**src/rtl/pcie_rq_pkg.sv**
```systemverilog
// Shared sideband layout, FSM encoding and helpers for the RQ arbiter.
// Included by pcie_rq_arb and its sub-modules via import pcie_rq_pkg::*.
package pcie_rq_pkg;

  localparam int SOP_B  = 15;
  localparam int EOP_B  = 14;
  localparam int ERR_B  = 13;
  localparam int KEEP_L = 8;
  localparam int FBE_L  = 4;
  localparam int LBE_L  = 0;

  typedef enum logic [1:0] {
    ST_IDLE = 2'd0,
    ST_BUSY = 2'd1
  } state_e;

  // Synthetic close-out beat: EOP+ERR, empty keep and byte enables.
  localparam logic [15:0] TMO_EX =
    16'((1 << EOP_B) | (1 << ERR_B)
      | (0 << KEEP_L) | (0 << FBE_L) | (0 << LBE_L));

  function automatic logic [1:0] rr_next(
    input logic [1:0] id,
    input int         n
  );
    if (int'(id) + 1 >= n) return 2'd0;
    return id + 2'd1;
  endfunction

endpackage

```
**src/rtl/rr_arbiter.sv**
```systemverilog
// Round-robin pick among up to four requesters.
// Search starts at ptr and wraps modulo N.
module rr_arbiter #(
  parameter int N = 2
) (
  input  logic [N-1:0] req,
  input  logic [1:0]   ptr,
  output logic [N-1:0] gnt,
  output logic [1:0]   idx
);

  logic [3:0] req4;
  logic [2:0] pos;
  logic       hit;

  assign req4 = 4'(req);
  assign gnt  = hit ? (N'(1) << idx) : '0;

  always_comb begin
    idx = '0;
    hit = 1'b0;
    pos = '0;
    for (int k = 0; k < N; k++) begin
      pos = {1'b0, ptr} + 3'(k);
      if (pos >= 3'(N)) pos = pos - 3'(N);
      if (!hit && req4[pos[1:0]]) begin
        hit = 1'b1;
        idx = pos[1:0];
      end
    end
  end

endmodule

```
**src/rtl/pcie_rq_arb.sv**
```systemverilog
// Packet-locked round-robin arbiter feeding the PCIe RQ interface FIFO.
// Define PCIE_RQ_ARB_TIMEOUT_EN to close out stalled packets after TIMEOUT_CYC.
module pcie_rq_arb #(
  parameter int DWIDTH      = 256,
  parameter int NREQ        = 2,
  parameter int TIMEOUT_CYC = 1024
) (
  input  logic                   user_clk,
  input  logic                   user_rst_n,
  input  logic [NREQ*DWIDTH-1:0] req_data,
  input  logic [NREQ*16-1:0]     req_data_ex,
  input  logic [NREQ-1:0]        req_valid,
  output logic [NREQ-1:0]        req_ready,
  output logic [DWIDTH-1:0]      rq_oper_data,
  output logic [15:0]            rq_oper_data_ex,
  output logic                   rq_oper_wen,
  input  logic                   rq_oper_ready,
  output logic [15:0]            odbg_info
);
  import pcie_rq_pkg::*;

  if (!(DWIDTH == 256 || DWIDTH == 128) || NREQ < 2
      || NREQ > 4 || TIMEOUT_CYC < 1) begin : g_bad_cfg
    $error("pcie_rq_arb: illegal parameter set");
  end

  logic [DWIDTH-1:0] dat_a [4];
  logic [15:0]       ex_a  [4];
  logic [3:0]        vld4;
  logic [NREQ-1:0]   sop_v;
  logic [NREQ-1:0]   arb_req;
  logic [NREQ-1:0]   arb_gnt;
  logic [1:0]        arb_idx;
  logic [NREQ-1:0]   rdy;

  state_e            state_q, state_d;
  logic [1:0]        rr_ptr_q, rr_ptr_d;
  logic [1:0]        owner_q, owner_d;
  logic [DWIDTH-1:0] data_q, data_d;
  logic [15:0]       ex_q, ex_d;
  logic              wen_q, wen_d;
  logic              perr_q, perr_d;
  logic              tout_flg;
  logic [3:0]        tout_cnt;

  for (genvar i = 0; i < 4; i++) begin : g_slot
    if (i < NREQ) begin : g_on
      assign dat_a[i] = req_data[i*DWIDTH +: DWIDTH];
      assign ex_a[i]  = req_data_ex[i*16 +: 16];
      assign vld4[i]  = req_valid[i];
    end else begin : g_off
      assign dat_a[i] = '0;
      assign ex_a[i]  = '0;
      assign vld4[i]  = 1'b0;
    end
  end

  for (genvar i = 0; i < NREQ; i++) begin : g_sop
    assign sop_v[i] = req_valid[i] & req_data_ex[i*16+SOP_B];
  end

  // Without any SOP candidate, stray mid-packet beats are arbitrated for drop.
  assign arb_req = (|sop_v) ? sop_v : req_valid;

  rr_arbiter #(
    .N (NREQ)
  ) u_rr (
    .req (arb_req),
    .ptr (rr_ptr_q),
    .gnt (arb_gnt),
    .idx (arb_idx)
  );

`ifdef PCIE_RQ_ARB_TIMEOUT_EN
  localparam int TW = $clog2(TIMEOUT_CYC + 1);

  logic [TW-1:0] stall_q, stall_d;
  logic          tflg_q, tflg_d;
  logic [3:0]    tcnt_q, tcnt_d;

  assign tout_flg = tflg_q;
  assign tout_cnt = tcnt_q;
`else
  assign tout_flg = 1'b0;
  assign tout_cnt = 4'd0;
`endif

  always_comb begin
    state_d  = state_q;
    rr_ptr_d = rr_ptr_q;
    owner_d  = owner_q;
    data_d   = data_q;
    ex_d     = ex_q;
    wen_d    = 1'b0;
    perr_d   = perr_q;
    rdy      = '0;
`ifdef PCIE_RQ_ARB_TIMEOUT_EN
    stall_d  = stall_q;
    tflg_d   = tflg_q;
    tcnt_d   = tcnt_q;
`endif
    unique case (1'b1)
      state_q == ST_IDLE: begin
`ifdef PCIE_RQ_ARB_TIMEOUT_EN
        stall_d = '0;
`endif
        if (rq_oper_ready && (|arb_req)) begin
          rdy = arb_gnt;
          if (ex_a[arb_idx][SOP_B]) begin
            data_d  = dat_a[arb_idx];
            ex_d    = ex_a[arb_idx];
            wen_d   = 1'b1;
            owner_d = arb_idx;
            if (ex_a[arb_idx][EOP_B]) begin
              rr_ptr_d = rr_next(arb_idx, NREQ);
            end else begin
              state_d = ST_BUSY;
            end
          end else begin
            perr_d = 1'b1;
          end
        end
      end
      state_q == ST_BUSY: begin
        if (rq_oper_ready && vld4[owner_q]) begin
          rdy    = NREQ'(1) << owner_q;
          data_d = dat_a[owner_q];
          ex_d   = ex_a[owner_q];
          wen_d  = 1'b1;
`ifdef PCIE_RQ_ARB_TIMEOUT_EN
          stall_d = '0;
`endif
          if (ex_a[owner_q][SOP_B]) begin
            ex_d[ERR_B] = 1'b1;
            perr_d      = 1'b1;
          end
          if (ex_a[owner_q][EOP_B]) begin
            state_d  = ST_IDLE;
            rr_ptr_d = rr_next(owner_q, NREQ);
          end
        end
`ifdef PCIE_RQ_ARB_TIMEOUT_EN
        else if (!vld4[owner_q]) begin
          if (stall_q >= TW'(TIMEOUT_CYC - 1)) begin
            if (rq_oper_ready) begin
              data_d   = '0;
              ex_d     = TMO_EX;
              wen_d    = 1'b1;
              tflg_d   = 1'b1;
              tcnt_d   = (tcnt_q == 4'hF) ? tcnt_q : tcnt_q + 4'd1;
              rr_ptr_d = rr_next(owner_q, NREQ);
              state_d  = ST_IDLE;
              stall_d  = '0;
            end
          end else begin
            stall_d = stall_q + TW'(1);
          end
        end
`endif
      end
      default: state_d = ST_IDLE;
    endcase
  end

  always_ff @(posedge user_clk) begin
    if (!user_rst_n) begin
      state_q  <= ST_IDLE;
      rr_ptr_q <= '0;
      owner_q  <= '0;
      data_q   <= '0;
      ex_q     <= '0;
      wen_q    <= 1'b0;
      perr_q   <= 1'b0;
`ifdef PCIE_RQ_ARB_TIMEOUT_EN
      stall_q  <= '0;
      tflg_q   <= 1'b0;
      tcnt_q   <= '0;
`endif
    end else begin
      state_q  <= state_d;
      rr_ptr_q <= rr_ptr_d;
      owner_q  <= owner_d;
      data_q   <= data_d;
      ex_q     <= ex_d;
      wen_q    <= wen_d;
      perr_q   <= perr_d;
`ifdef PCIE_RQ_ARB_TIMEOUT_EN
      stall_q  <= stall_d;
      tflg_q   <= tflg_d;
      tcnt_q   <= tcnt_d;
`endif
    end
  end

  assign req_ready       = user_rst_n ? rdy : '0;
  assign rq_oper_data    = data_q;
  assign rq_oper_data_ex = ex_q;
  assign rq_oper_wen     = wen_q;

  assign odbg_info = {state_q, owner_q, rr_ptr_q, perr_q,
                      tout_flg, 3'b000, tout_cnt, rq_oper_ready};

endmodule

```
**config.mk**
```make
export PLATFORM = ihp-sg13g2
export DESIGN_NAME = pcie_rq_arb
export DESIGN_NICKNAME = d
export VERILOG_FILES = /design/src/rtl/pcie_rq_pkg.sv /design/src/rtl/rr_arbiter.sv /design/src/rtl/pcie_rq_arb.sv
export SDC_FILE = /design/constraint.sdc
export NUM_CORES = 1
export LEC_CHECK = 0
export ABC_AREA = 0
export BUFFER_PORTS_ARGS = -buffer_cell sg13g2_buf_1
export CAP_MARGIN = 5
export CELL_PAD_IN_SITES_DETAIL_PLACEMENT = 0
export CELL_PAD_IN_SITES_GLOBAL_PLACEMENT = 1
export CORE_MARGIN = 20
export CORE_UTILIZATION = 30
export CTS_BUF_LIST = sg13g2_buf_4
export DETAILED_ROUTE_END_ITERATION = 6
export PLACE_DENSITY = 0.79
export SYNTH_ARGS = -nofsm -noshare
export SYNTH_HDL_FRONTEND = slang
export SYNTH_SLANG_ARGS = --single-unit
```
**constraint.sdc**
```tcl
create_clock -name user_clk -period 1.09 [get_ports user_clk]
set_input_delay 0.109 -clock user_clk [delete_from_list [all_inputs] [get_ports user_clk]]
set_output_delay 0.109 -clock user_clk [all_outputs]
set_load 0.02 [all_outputs]
```
==> summary.md, run 1 <==
| Metric | Value |
|---|---|
| Proportion of layout cells with a drive suffix above 1 | `30.0%` |
| Final Slew Violations | `0` |
| Die height | `341 um` |
| Yosys warns | `1` |
| Most common cell in the netlist | `a21oi_1` |
| Total number of vias | `22.0k` |
| Root Driver | `buf_4` |
| Failing checks | `setup timing` |
| Area of the die | `116000 sq um` |
| Crit path time final | `1.32 ns` |
| Final Worst Setup Slack | `-0.228 ns` |
| CTS tree | `done` |
| Peak Freq | `759 MHz` |
| PortBufs | `828` |
| Metal3 wire len | `51000 um` |
| Max-cap violation count | `0` |
| Post-synth top area cell | `dfrbpq_1` |
| Total track usage | `14.0%` |
| Clock Sinks | `277` |
| Die W | `341 um` |
| N_taps | `0` |
| Top cells by area, synth | `dfrbpq_1, a21oi_1, buf_8` |
| Metal2 wire length | `68400 um` |
| Synth cell types | `31` |
| CP Capture Type | `register` |
| Final Setup Violations | `278` |
| Unrepaired setup endpoints after global routing | `true` |
| Max-fanout violation count | `0` |
| Hold_ws | `0.0629 ns` |
| Global-route wire length before repair | `183000 um` |
| Seq/Total Area, Yosys | `50.0%` |
| Drt wl/cell | `37.6 um` |
| Synth Instances | `1596` |
| VDD IR-drop max | `0.0101 V` |
| Layout Skew | `0.0181 ns` |
| I/O Pins | `840` |
| Initial DRC count | `2302` |
| Power per Cell Area | `528 nW/um^2` |
| Hpwl dp | `83400 um` |
| CP Launch Type | `register` |
| Residual DRC | `0` |
| Maximum clock insertion buffer count | `3` |
| Main synth FF type | `dfrbpq_1` |
| Core area | `88600 sq um` |
| Max H-tree Level | `3` |
| Synthesized area | `27100 sq um` |
| Req. time, crit path | `1.40 ns` |
| Relative max-transition margin | `92.5%` |
| Leak pwr | `2.80 uW` |
| Hold crit path type | `primary input to register` |
| Synth top cells by count | `a21oi_1, o21ai_1, dfrbpq_1` |
| WHS Path Cells | `4` |
| Syn Area/Cell | `17.0 sq um` |
| Critical Path AT | `1.63 ns` |
| GRT Residual Overflow | `0` |
| Slew @ Worst Pin | `0.188 ns` |
| Ant diodes | `0` |
| WS Path Type | `register to register` |
| Detail-routed via count per cell | `6.13` |
| P&R area growth vs syn | `104%` |
| Cts bufs inserted | `64` |
| Worst-Skew Late Latency | `0.46 ns` |
| Largest net degree at the start of global routing | `9` |
| Number of global-route vias before repair | `21.4k` |
| Fin. Hold Viols | `0` |
| Total negative setup slack | `-45.22 ns` |
| Clock edge transition at the registers on the reported setup and hold paths | `0.05 ns` |
| Largest fanout on the critical path | `5` |
| Post-DRT Antenna Nets | `0` |
| Cell Rows | `78` |
| Synth top area share | `50.0%` |
| Initial antenna violation count | `0` |
| Worst reg-to-reg path cell count | `12` |
| DRT Pass-1 Iters | `4` |
| Routability cong. | `0.647` |
| Nets@finish | `4107` |
| Final wirelength | `135000 um` |
| Starting Density | `30.6%` |
| Status | `finished, violations left` |
| Ratio of final minimum period to clock period | `121%` |
| Yosys reg bits | `277` |
| Metal4 wire len | `15600 um` |
[path summary, 6_finish.rpt]
check | start | to | slack (ns)
setup / recovery | rr_ptr_q[0] | rq_oper_data[85] | -0.23
hold / removal | user_rst_n | rq_oper_data[47] | 0.06
setup reg to reg | rr_ptr_q[0] | rq_oper_data[85] | -0.23
hold reg to reg | perr_q | perr_q | 0.32
[routing by layer]
layer   GRT usage, %  up-vias  part of all wire [%]
Metal5             0        -                  0.17
Metal1             -     9517                     -
Metal3          19.0     1785                    38
Metal2          36.1    10695                    51
Metal4          3.01       34                    12
[critical path, stage by stage (launching register included)]
cell and delay, ns:
dfrbpq_2 0.21, buf_2 0.08, nand2_2 0.04, o21ai_1 0.05, buf_2 0.11, a21o_2 0.16, buf_16 0.11, buf_16 0.07
buf_16 0.06, buf_16 0.07, buf_16 0.07, nand2_2 0.04, a21oi_2 0.09
[cell families (layout without fill, tap and decap cells)]
group           Yosys count  count (layout)  share of synthesized area (%)
compound gates          832             832                           28.3
buf+inv                 177            1888                           13.0
flops                   277             277                           50.0
mux                       3               3                          0.207
other cells               2             288                         0.0535
simple gates            305             305                           8.43
[state kept, by name, summed over array words and instances, names as in the netlist]
name / cells
owner_q: 1
perr_q: 1
rq_oper_data: 256
rq_oper_data_ex: 16
rq_oper_wen: 1
rr_ptr_q: 1
state_q: 1
[metrics by stage]
step / instance area, sq um / utilization [%] / power, uW / worst slack, ns / std cells
after floorplan: 29200 / - / 17800 / -0.00281 / 1882
after global placement: 36400 / 41.1 / 19700 / -0.245 / 2870
after detailed placement: 36500 / 41.2 / 19800 / -0.479 / 2881
after CTS: 53700 / 60.6 / 28100 / -0.256 / 3574
after global routing: 55300 / 62.4 / 30000 / -0.359 / 3593
final: 55300 / 62.4 / 29200 / -0.228 / 3593
[layout make-up]
| class | instances | area [sq um] |
|---|---|---|
| Clock buffer | 65 | 943 |
| Clock inverter | 36 | 220 |
| Fill cell | 3863 | 33300 |
| Inverter | 6 | 34.5 |
| Multi-Input combinational cell | 1140 | 13100 |
| Sequential cell | 277 | 13600 |
| Tie cell | 288 | 2090 |
| Timing Repair Buffer | 1781 | 25300 |
[cells in the final DEF (no fill, tap or decap), drive strengths merged]
cell type / instances
a21o: 1
a21oi: 548
a221oi: 1
a22oi: 3
and3: 2
buf: 1302
dfrbpq: 277
dlygate4sd3: 544
inv: 42
mux2: 3
nand2: 275
nand2b: 6
nand3: 4
nand3b: 1
nand4: 2
nor2: 6
nor2b: 2
nor3: 4
o21ai: 279
or2: 2
or3: 1
tiehi: 277
tielo: 11
[what timing repair did]
action | in CTS | in global routing
endpoints found under the hold margin | 273 | 0
endpoints found under the setup margin | 278 | 285
gates cloned | 0 | 0
resized for setup | 821 | 257
setup buffers | 54 | 46
hold buffers | 544 | 0
pin swaps | 255 | 109
[power breakdown]
group	total, uW	switching, uW	internal (uW)
clock	5310	2990	2310
sequential	15200	399	14800
combinational	8690	4060	4630
total	29200	7450	21700
Power figures use the tool's default switching activity.
==> run 2: changes to the inputs <==
- PLACE_DENSITY: 0.79 -> 0.76
- clock period: 1.09 -> 1.49 ns (I/O delays scaled with it)
==> run 2 against run 1 <==
Net effect: the run now ends clean; sequential share of layout area rose by 5.8 points; routed wire length decreased by 16%; power fell by 36%; die area unchanged; combinational power down 54%; register-to-register slack improved by 0.34 ns; clock skew up 0.0041 ns; cell area shrank 19%.
==> summary.md, run 2 (synthesized netlist as in run 1, its figures left out) <==
| Metric | Value |
|---|---|
| Status | `complete, no violations` |
| Total Power | `18800 uW (-36%)` |
| P&R area growth vs syn | `64.9%` |
| Proportion of layout cells with a drive suffix above 1 | `6.47% (-24 points)` |
| Cts bufs inserted | `65 (+1.6%)` |
| Nets@finish | `4001 (-2.6%)` |
| Global-route wire length before repair | `161000 um (-12%)` |
| Finished Cell Area | `44700 sq um (-19%)` |
| Routability cong. | `0.645 (-0.37%)` |
| Hold_ws | `0.0514 ns (-0.0115 ns)` |
| Starting Density | `30.6% (unchanged)` |
| Worst R2R Start | `rr_ptr_q[0]` |
| Area of the die | `116000 sq um (unchanged)` |
| Clock edge transition at the registers on the reported setup and hold paths | `0.06 ns (about the same)` |
| Max reg flops | `256 (unchanged)` |
| CP Capture Type | `register` |
| Cell Rows | `78 (unchanged)` |
| GRT Residual Overflow | `0 (unchanged)` |
| Power per Cell Area | `420 nW/um^2 (-20%)` |
| Dpl cell area | `34600 sq um (-5.2%)` |
| Reg2reg end | `rq_oper_data[17]` |
| Die height | `341 um (unchanged)` |
| Req. time, crit path | `1.84 ns (+0.44 ns)` |
| Worst reg-to-reg path cell count | `8 (-4)` |
| Maximum clock insertion buffer count | `3 (unchanged)` |
| Commonest non-fill, non-tap cell in the layout | `buf_1` |
| Relative max-transition margin | `90.9% (-1.6 points)` |
| Die W | `341 um (unchanged)` |
| Placed Cells | `2842 (-1.4%)` |
| Max H-tree Level | `3 (unchanged)` |
| Max-fanout violation count | `0 (unchanged)` |
| Largest fanout on the critical path | `7 (+2)` |
| Core area | `88600 sq um (unchanged)` |
| Number of global-route vias before repair | `19.7k (-8.0%)` |
| Residual DRC | `0 (unchanged)` |
| Unrepaired setup endpoints after global routing | `true` |
| Ant diodes | `0 (unchanged)` |
| Critical Path Source | `rr_ptr_q[0]` |
| HP Start | `req_data_ex[6]` |
| Crit path time final | `1.38 ns (+0.0618 ns)` |
| Total negative setup slack | `0 ns (+45.22 ns)` |
| Detail-routed via count per cell | `5.65 (-7.8%)` |
| VDD IR-drop max | `0.00849 V (-16%)` |
| DRT Pass-1 Iters | `5 (+1)` |
| Slew @ Worst Pin | `0.228 ns (+0.0401 ns)` |
| Worst-Skew Late Latency | `0.47 ns (about the same)` |
| Fin. Hold Viols | `0 (unchanged)` |
| Initial DRC count | `1792 (-22%)` |
| Hold crit path type | `primary input to register` |
| CTS tree | `done` |
| Max-cap violation count | `0 (unchanged)` |
| Largest net degree at the start of global routing | `9 (unchanged)` |
| Total number of vias | `19.7k (-10%)` |
| Fillers | `4954 (+28%)` |
| Initial antenna violation count | `0 (unchanged)` |
| CP Launch Type | `register` |
| Hpwl dp | `85400 um (+2.3%)` |
| WS Path Type | `register to register` |
| Final wirelength | `114000 um (-16%)` |
| Layout Skew | `0.0222 ns (+0.00411 ns)` |
| Final Slew Violations | `0 (unchanged)` |
| PortBufs | `828 (unchanged)` |
| Most frequent cells in the layout | `buf_1, dlygate4sd3_1, a21oi_1` |
| Critical Path AT | `1.72 ns (+0.09 ns)` |
| Post-DRT Antenna Nets | `0 (unchanged)` |
| I/O Pins | `840 (unchanged)` |
| Post-route insts no fill | `3492 (-2.8%)` |
| Final Setup Violations | `0 (-100%)` |
| Peak Freq | `725 MHz (-4.5%)` |
| Leak pwr | `3.10 uW (+10%)` |
| Clock Sinks | `277 (unchanged)` |
| R2R setup slack | `0.11 ns (+0.34 ns)` |
| Worst setup endpoint | `rq_oper_data[17]` |
| Drt wl/cell | `32.6 um (-13%)` |
| Root Driver | `buf_4` |
| Total track usage | `12.3% (-1.7 points)` |
| Ratio of final minimum period to clock period | `92.6% (-28 points)` |
| N_taps | `0 (unchanged)` |
-- run 2: stage by stage --
step           setup slack (ns)  utilization, %
2_1_floorplan             0.320               -
3_3_place_gp            -0.0514            39.0
3_5_place_dp             -0.180            39.1
4_1_cts                  0.0220            50.3
5_1_grt                -0.00651            50.5
6_report                  0.111            50.5
-- run 2: worst min path at each step --
stage                                    end  cells after the start  slack [ns]
after floorplan            rq_oper_data[104]                      2        0.25
after global placement                perr_q                      2        0.28
after detailed placement              perr_q                      2        0.30
after CTS                  rq_oper_data[248]                      3      0.0006
after global routing      rq_oper_data_ex[6]                      3       0.003
final                     rq_oper_data_ex[6]                      3        0.05
-- run 2: layout make-up --
| cell class | instances | area [sq um] | share of cell area [%] |
|---|---|---|---|
| timing repair buffer | 1674 | 17800 | 39.8 |
| sequential | 277 | 13600 | 30.3 |
| multi-input combinational | 1140 | 10000 | 22.4 |
| tie | 288 | 2090 | 4.67 |
| clock buffer | 65 | 943 | 2.11 |
| clock inverter | 42 | 261 | 0.584 |
| inverter | 6 | 34.5 | 0.0771 |
-- run 2: repair_timing --
| action | CTS | global route |
|---|---|---|
| setup buffers | 0 | 1 |
| endpoints found under the hold margin | 273 | 4 |
| setup endpoints to repair | 1 | 101 |
| hold buffers | 538 | 4 |
| resized for setup | 1 | 16 |
| cloned | 0 | 0 |
| pin swaps | 0 | 4 |
-- run 2: layer usage --
layer | GRT usage, % | wire [um] | vias to the layer above | share of wire, %
Metal1 | - | - | 9275 | -
Metal2 | 30.9 | 57200 | 9326 | 50
Metal3 | 17.9 | 46900 | 1119 | 41
Metal4 | 2.11 | 9730 | 18 | 8.5
Metal5 | 0.0205 | 182 | - | 0.16
-- run 2: worst max-delay path: stages, from the launching register on --
cell	delay, ns
dfrbpq_2	0.20
nor2_1	0.05
o21ai_1	0.19
a21o_2	0.21
buf_2	0.15
buf_2	0.14
buf_1	0.15
nand2_1	0.12
a21oi_1	0.08
-- run 2: where the power goes --
group / switching, uW / internal, uW / total, uW
combinational: 2150 / 1820 / 3970
sequential: 251 / 10800 / 11100
clock: 2070 / 1710 / 3780
total: 4470 / 14300 / 18800
==> run 3: changes to the inputs <==
- BUFFER_PORTS_ARGS: -buffer_cell sg13g2_buf_1 -> default
- DONT_BUFFER_PORTS: default -> 1
- HOLD_SLACK_MARGIN: default -> 0.08
- PLACE_DENSITY: 0.76 -> 0.62
- SLEW_MARGIN: default -> 20
==> run 3 against run 2 <==
Net effect: final cell count decreased by 26%; hold slack got worse by 0.14 ns; global-route usage decreased by 2.2 points; critical endpoint is now rq_oper_data[187]; the run now ends with hold timing, fanout limit unresolved; count of clock-buffer cells in the layout unchanged.
==> summary.md, run 3 (synthesized netlist as in run 1, its figures left out) <==
| Metric | Value |
|---|---|
| Critical Path Source | `state_q[0]` |
| Proportion of layout cells with a drive suffix above 1 | `8.50% (+2.0 points)` |
| Status | `finished, violations left` |
| Dpl ws | `0.0231 ns (+0.203 ns)` |
| Final Worst Setup Slack | `0.0675 ns (-0.0431 ns)` |
| Max-cap violation count | `0 (unchanged)` |
| CTS tree | `done` |
| Drt wl/cell | `38.5 um (+18%)` |
| WHS Endpoint | `rq_oper_data[119]` |
| Final wirelength | `100000 um (-12%)` |
| Routability cong. | `0.656 (+1.8%)` |
| Power per Cell Area | `470 nW/um^2 (+12%)` |
| Peak Freq | `703 MHz (-3.0%)` |
| HP Start | `user_rst_n` |
| Fillers | `5135 (+3.7%)` |
| Die height | `341 um (unchanged)` |
| Util after Layout | `43.4% (-7.1 points)` |
| Clock edge transition at the registers on the reported setup and hold paths | `0.05 ns (about the same)` |
| Final Slew Violations | `0 (unchanged)` |
| Metal2 wire length | `49200 um (-14%)` |
| Detail-routed via count per cell | `6.32 (+12%)` |
| VDD IR-drop max | `0.0136 V (+60%)` |
| Nets@finish | `3117 (-22%)` |
| Cell Rows | `78 (unchanged)` |
| Starting Density | `30.6% (unchanged)` |
| Metal4 wire len | `6270 um (-36%)` |
| Ratio of final minimum period to clock period | `95.5% (+2.9 points)` |
| Initial antenna violation count | `0 (unchanged)` |
| Ant diodes | `0 (unchanged)` |
| Max-fanout violation count | `1 (+1)` |
| Largest net degree at the start of global routing | `277 (+268)` |
| R2R setup slack | `0.07 ns (-0.04 ns)` |
| Relative max-transition margin | `86.0% (-4.9 points)` |
| WS Path Type | `register to register` |
| Max reg flops | `256 (unchanged)` |
| Fin. Hold Viols | `115 (+115)` |
| Worst-Skew Late Latency | `0.46 ns (about the same)` |
| Clock Sinks | `277 (unchanged)` |
| N_taps | `0 (unchanged)` |
| Total track usage | `10.2% (-2.2 points)` |
| Leak pwr | `3.46 uW (+12%)` |
| DRT Pass-1 Iters | `5 (unchanged)` |
| Post-DRT Antenna Nets | `0 (unchanged)` |
| Metal3 wire len | `44200 um (-5.8%)` |
| Slew @ Worst Pin | `0.351 ns (+0.123 ns)` |
| I/O Pins | `840 (unchanged)` |
| Commonest non-fill, non-tap cell in the layout | `dlygate4sd3_1` |
| Largest fanout on the critical path | `8 (+1)` |
| P&R area growth vs syn | `41.8%` |
| Maximum clock insertion buffer count | `3 (unchanged)` |
| Worst reg-to-reg path cell count | `9 (+1)` |
| Reg2reg end | `rq_oper_data[187]` |
| Root Driver | `buf_4` |
| Number of global-route vias before repair | `15.3k (-22%)` |
| Global-route wire length before repair | `131000 um (-19%)` |
| Most frequent cells in the layout | `dlygate4sd3_1, a21oi_1, o21ai_1` |
| Layout Skew | `0.0208 ns (-0.00146 ns)` |
| Core area | `88600 sq um (unchanged)` |
| PortBufs | `0 (-100%)` |
| GRT Residual Overflow | `0 (unchanged)` |
| Cts bufs inserted | `65 (unchanged)` |
| Crit path time final | `1.42 ns (+0.0431 ns)` |
| Die W | `341 um (unchanged)` |
| CP Capture Type | `register` |
| Hpwl dp | `71800 um (-16%)` |
| Hold_ws | `-0.0900 ns (-0.141 ns)` |
| Hold crit path type | `primary input to register` |
| WHS Path Cells | `2 (-1)` |
| Failing checks | `hold timing, fanout limit` |
| Critical Path AT | `1.74 ns (+0.02 ns)` |
| Final Setup Violations | `0 (unchanged)` |
| Initial DRC count | `1458 (-19%)` |
| Req. time, crit path | `1.81 ns (-0.03 ns)` |
| Residual DRC | `0 (unchanged)` |
| Area of the die | `116000 sq um (unchanged)` |
| Worst R2R Start | `state_q[0]` |
| Unrepaired setup endpoints after global routing | `true` |
| Total number of vias | `16.4k (-17%)` |
| CP Launch Type | `register` |
| Max H-tree Level | `3 (unchanged)` |
## run 3: cell types whose count changed in the layout (fill, tap and decap cells not counted), moves of 4 or more
cell	change
a21oi_2	+4
a21oi_1	-4
inv_1	-6
dlygate4sd3_1	+17
buf_1	-895
buf_4	-9
## run 3: timing repair
| item | 4_1_cts | 5_1_grt |
|---|---|---|
| gates cloned | 0 | 0 |
| endpoints found under the hold margin | 277 | 200 |
| setup buffers | 0 | 2 |
| gates resized for setup | 2 | 40 |
| hold buffers | 408 | 152 |
| pin swaps | 0 | 3 |
| endpoints found under the setup margin | 5 | 186 |
## run 3: power breakdown
group / total, uW / internal [uW] / switching [uW]
clock network: 3760 / 1690 / 2070
logic: 2760 / 1430 / 1330
registers: 11600 / 10800 / 762
total: 18100 / 13900 / 4160
## run 3: worst max path at each step
stage | to | slack (ns) | cells after the start
2_1_floorplan | rq_oper_data[0] | 0.32 | 9
3_3_place_gp | rq_oper_data[104] | 0.03 | 8
3_5_place_dp | rq_oper_data[105] | 0.02 | 8
4_1_cts | rq_oper_data[75] | 0.003 | 8
5_1_grt | rq_oper_data[187] | -0.03 | 9
6_report | rq_oper_data[187] | 0.07 | 9
## run 3: worst max-delay path, cell delays in order, from the launching register on
cell	delay (ns)
dfrbpq_2	0.22
nand2b_1	0.09
o21ai_1	0.14
a21o_2	0.14
buf_8	0.10
buf_2	0.11
buf_2	0.13
buf_2	0.13
nand2_1	0.09
a21oi_1	0.12
## run 3: layout make-up
cell class | instances | area [sq um] | area share, %
Clock buffer | 65 | 943 | 2.45
Clock inverter | 33 | 207 | 0.538
Inverter | 6 | 34.5 | 0.0896
Multi-Input combinational cell | 1140 | 10000 | 26.1
Sequential cell | 277 | 13600 | 35.3
Tie cell | 288 | 2090 | 5.43
Timing Repair Buffer | 790 | 11600 | 30.1
## run 3: per-stage QoR
stage / hold WS, ns / cells / setup TNS (ns) / power, uW / cell area [sq um]
after CTS: -0.199 / 2445 / 0 / 17700 / 35800
after global routing: 0.0761 / 2599 / -0.122 / 18800 / 38500
final: -0.0900 / 2599 / 0 / 18100 / 38500
after global placement: 0.254 / 1936 / 0 / 13300 / 28000
after floorplan: 0.250 / 1882 / 0 / 13000 / 29200
after detailed placement: 0.258 / 1939 / 0 / 13300 / 28000
## run 3: routing by layer
metal	GRT usage [%]	part of all wire [%]
Metal5	0.0234	0.39
Metal4	0.436	6.3
Metal3	16.6	44
Metal2	24.4	49
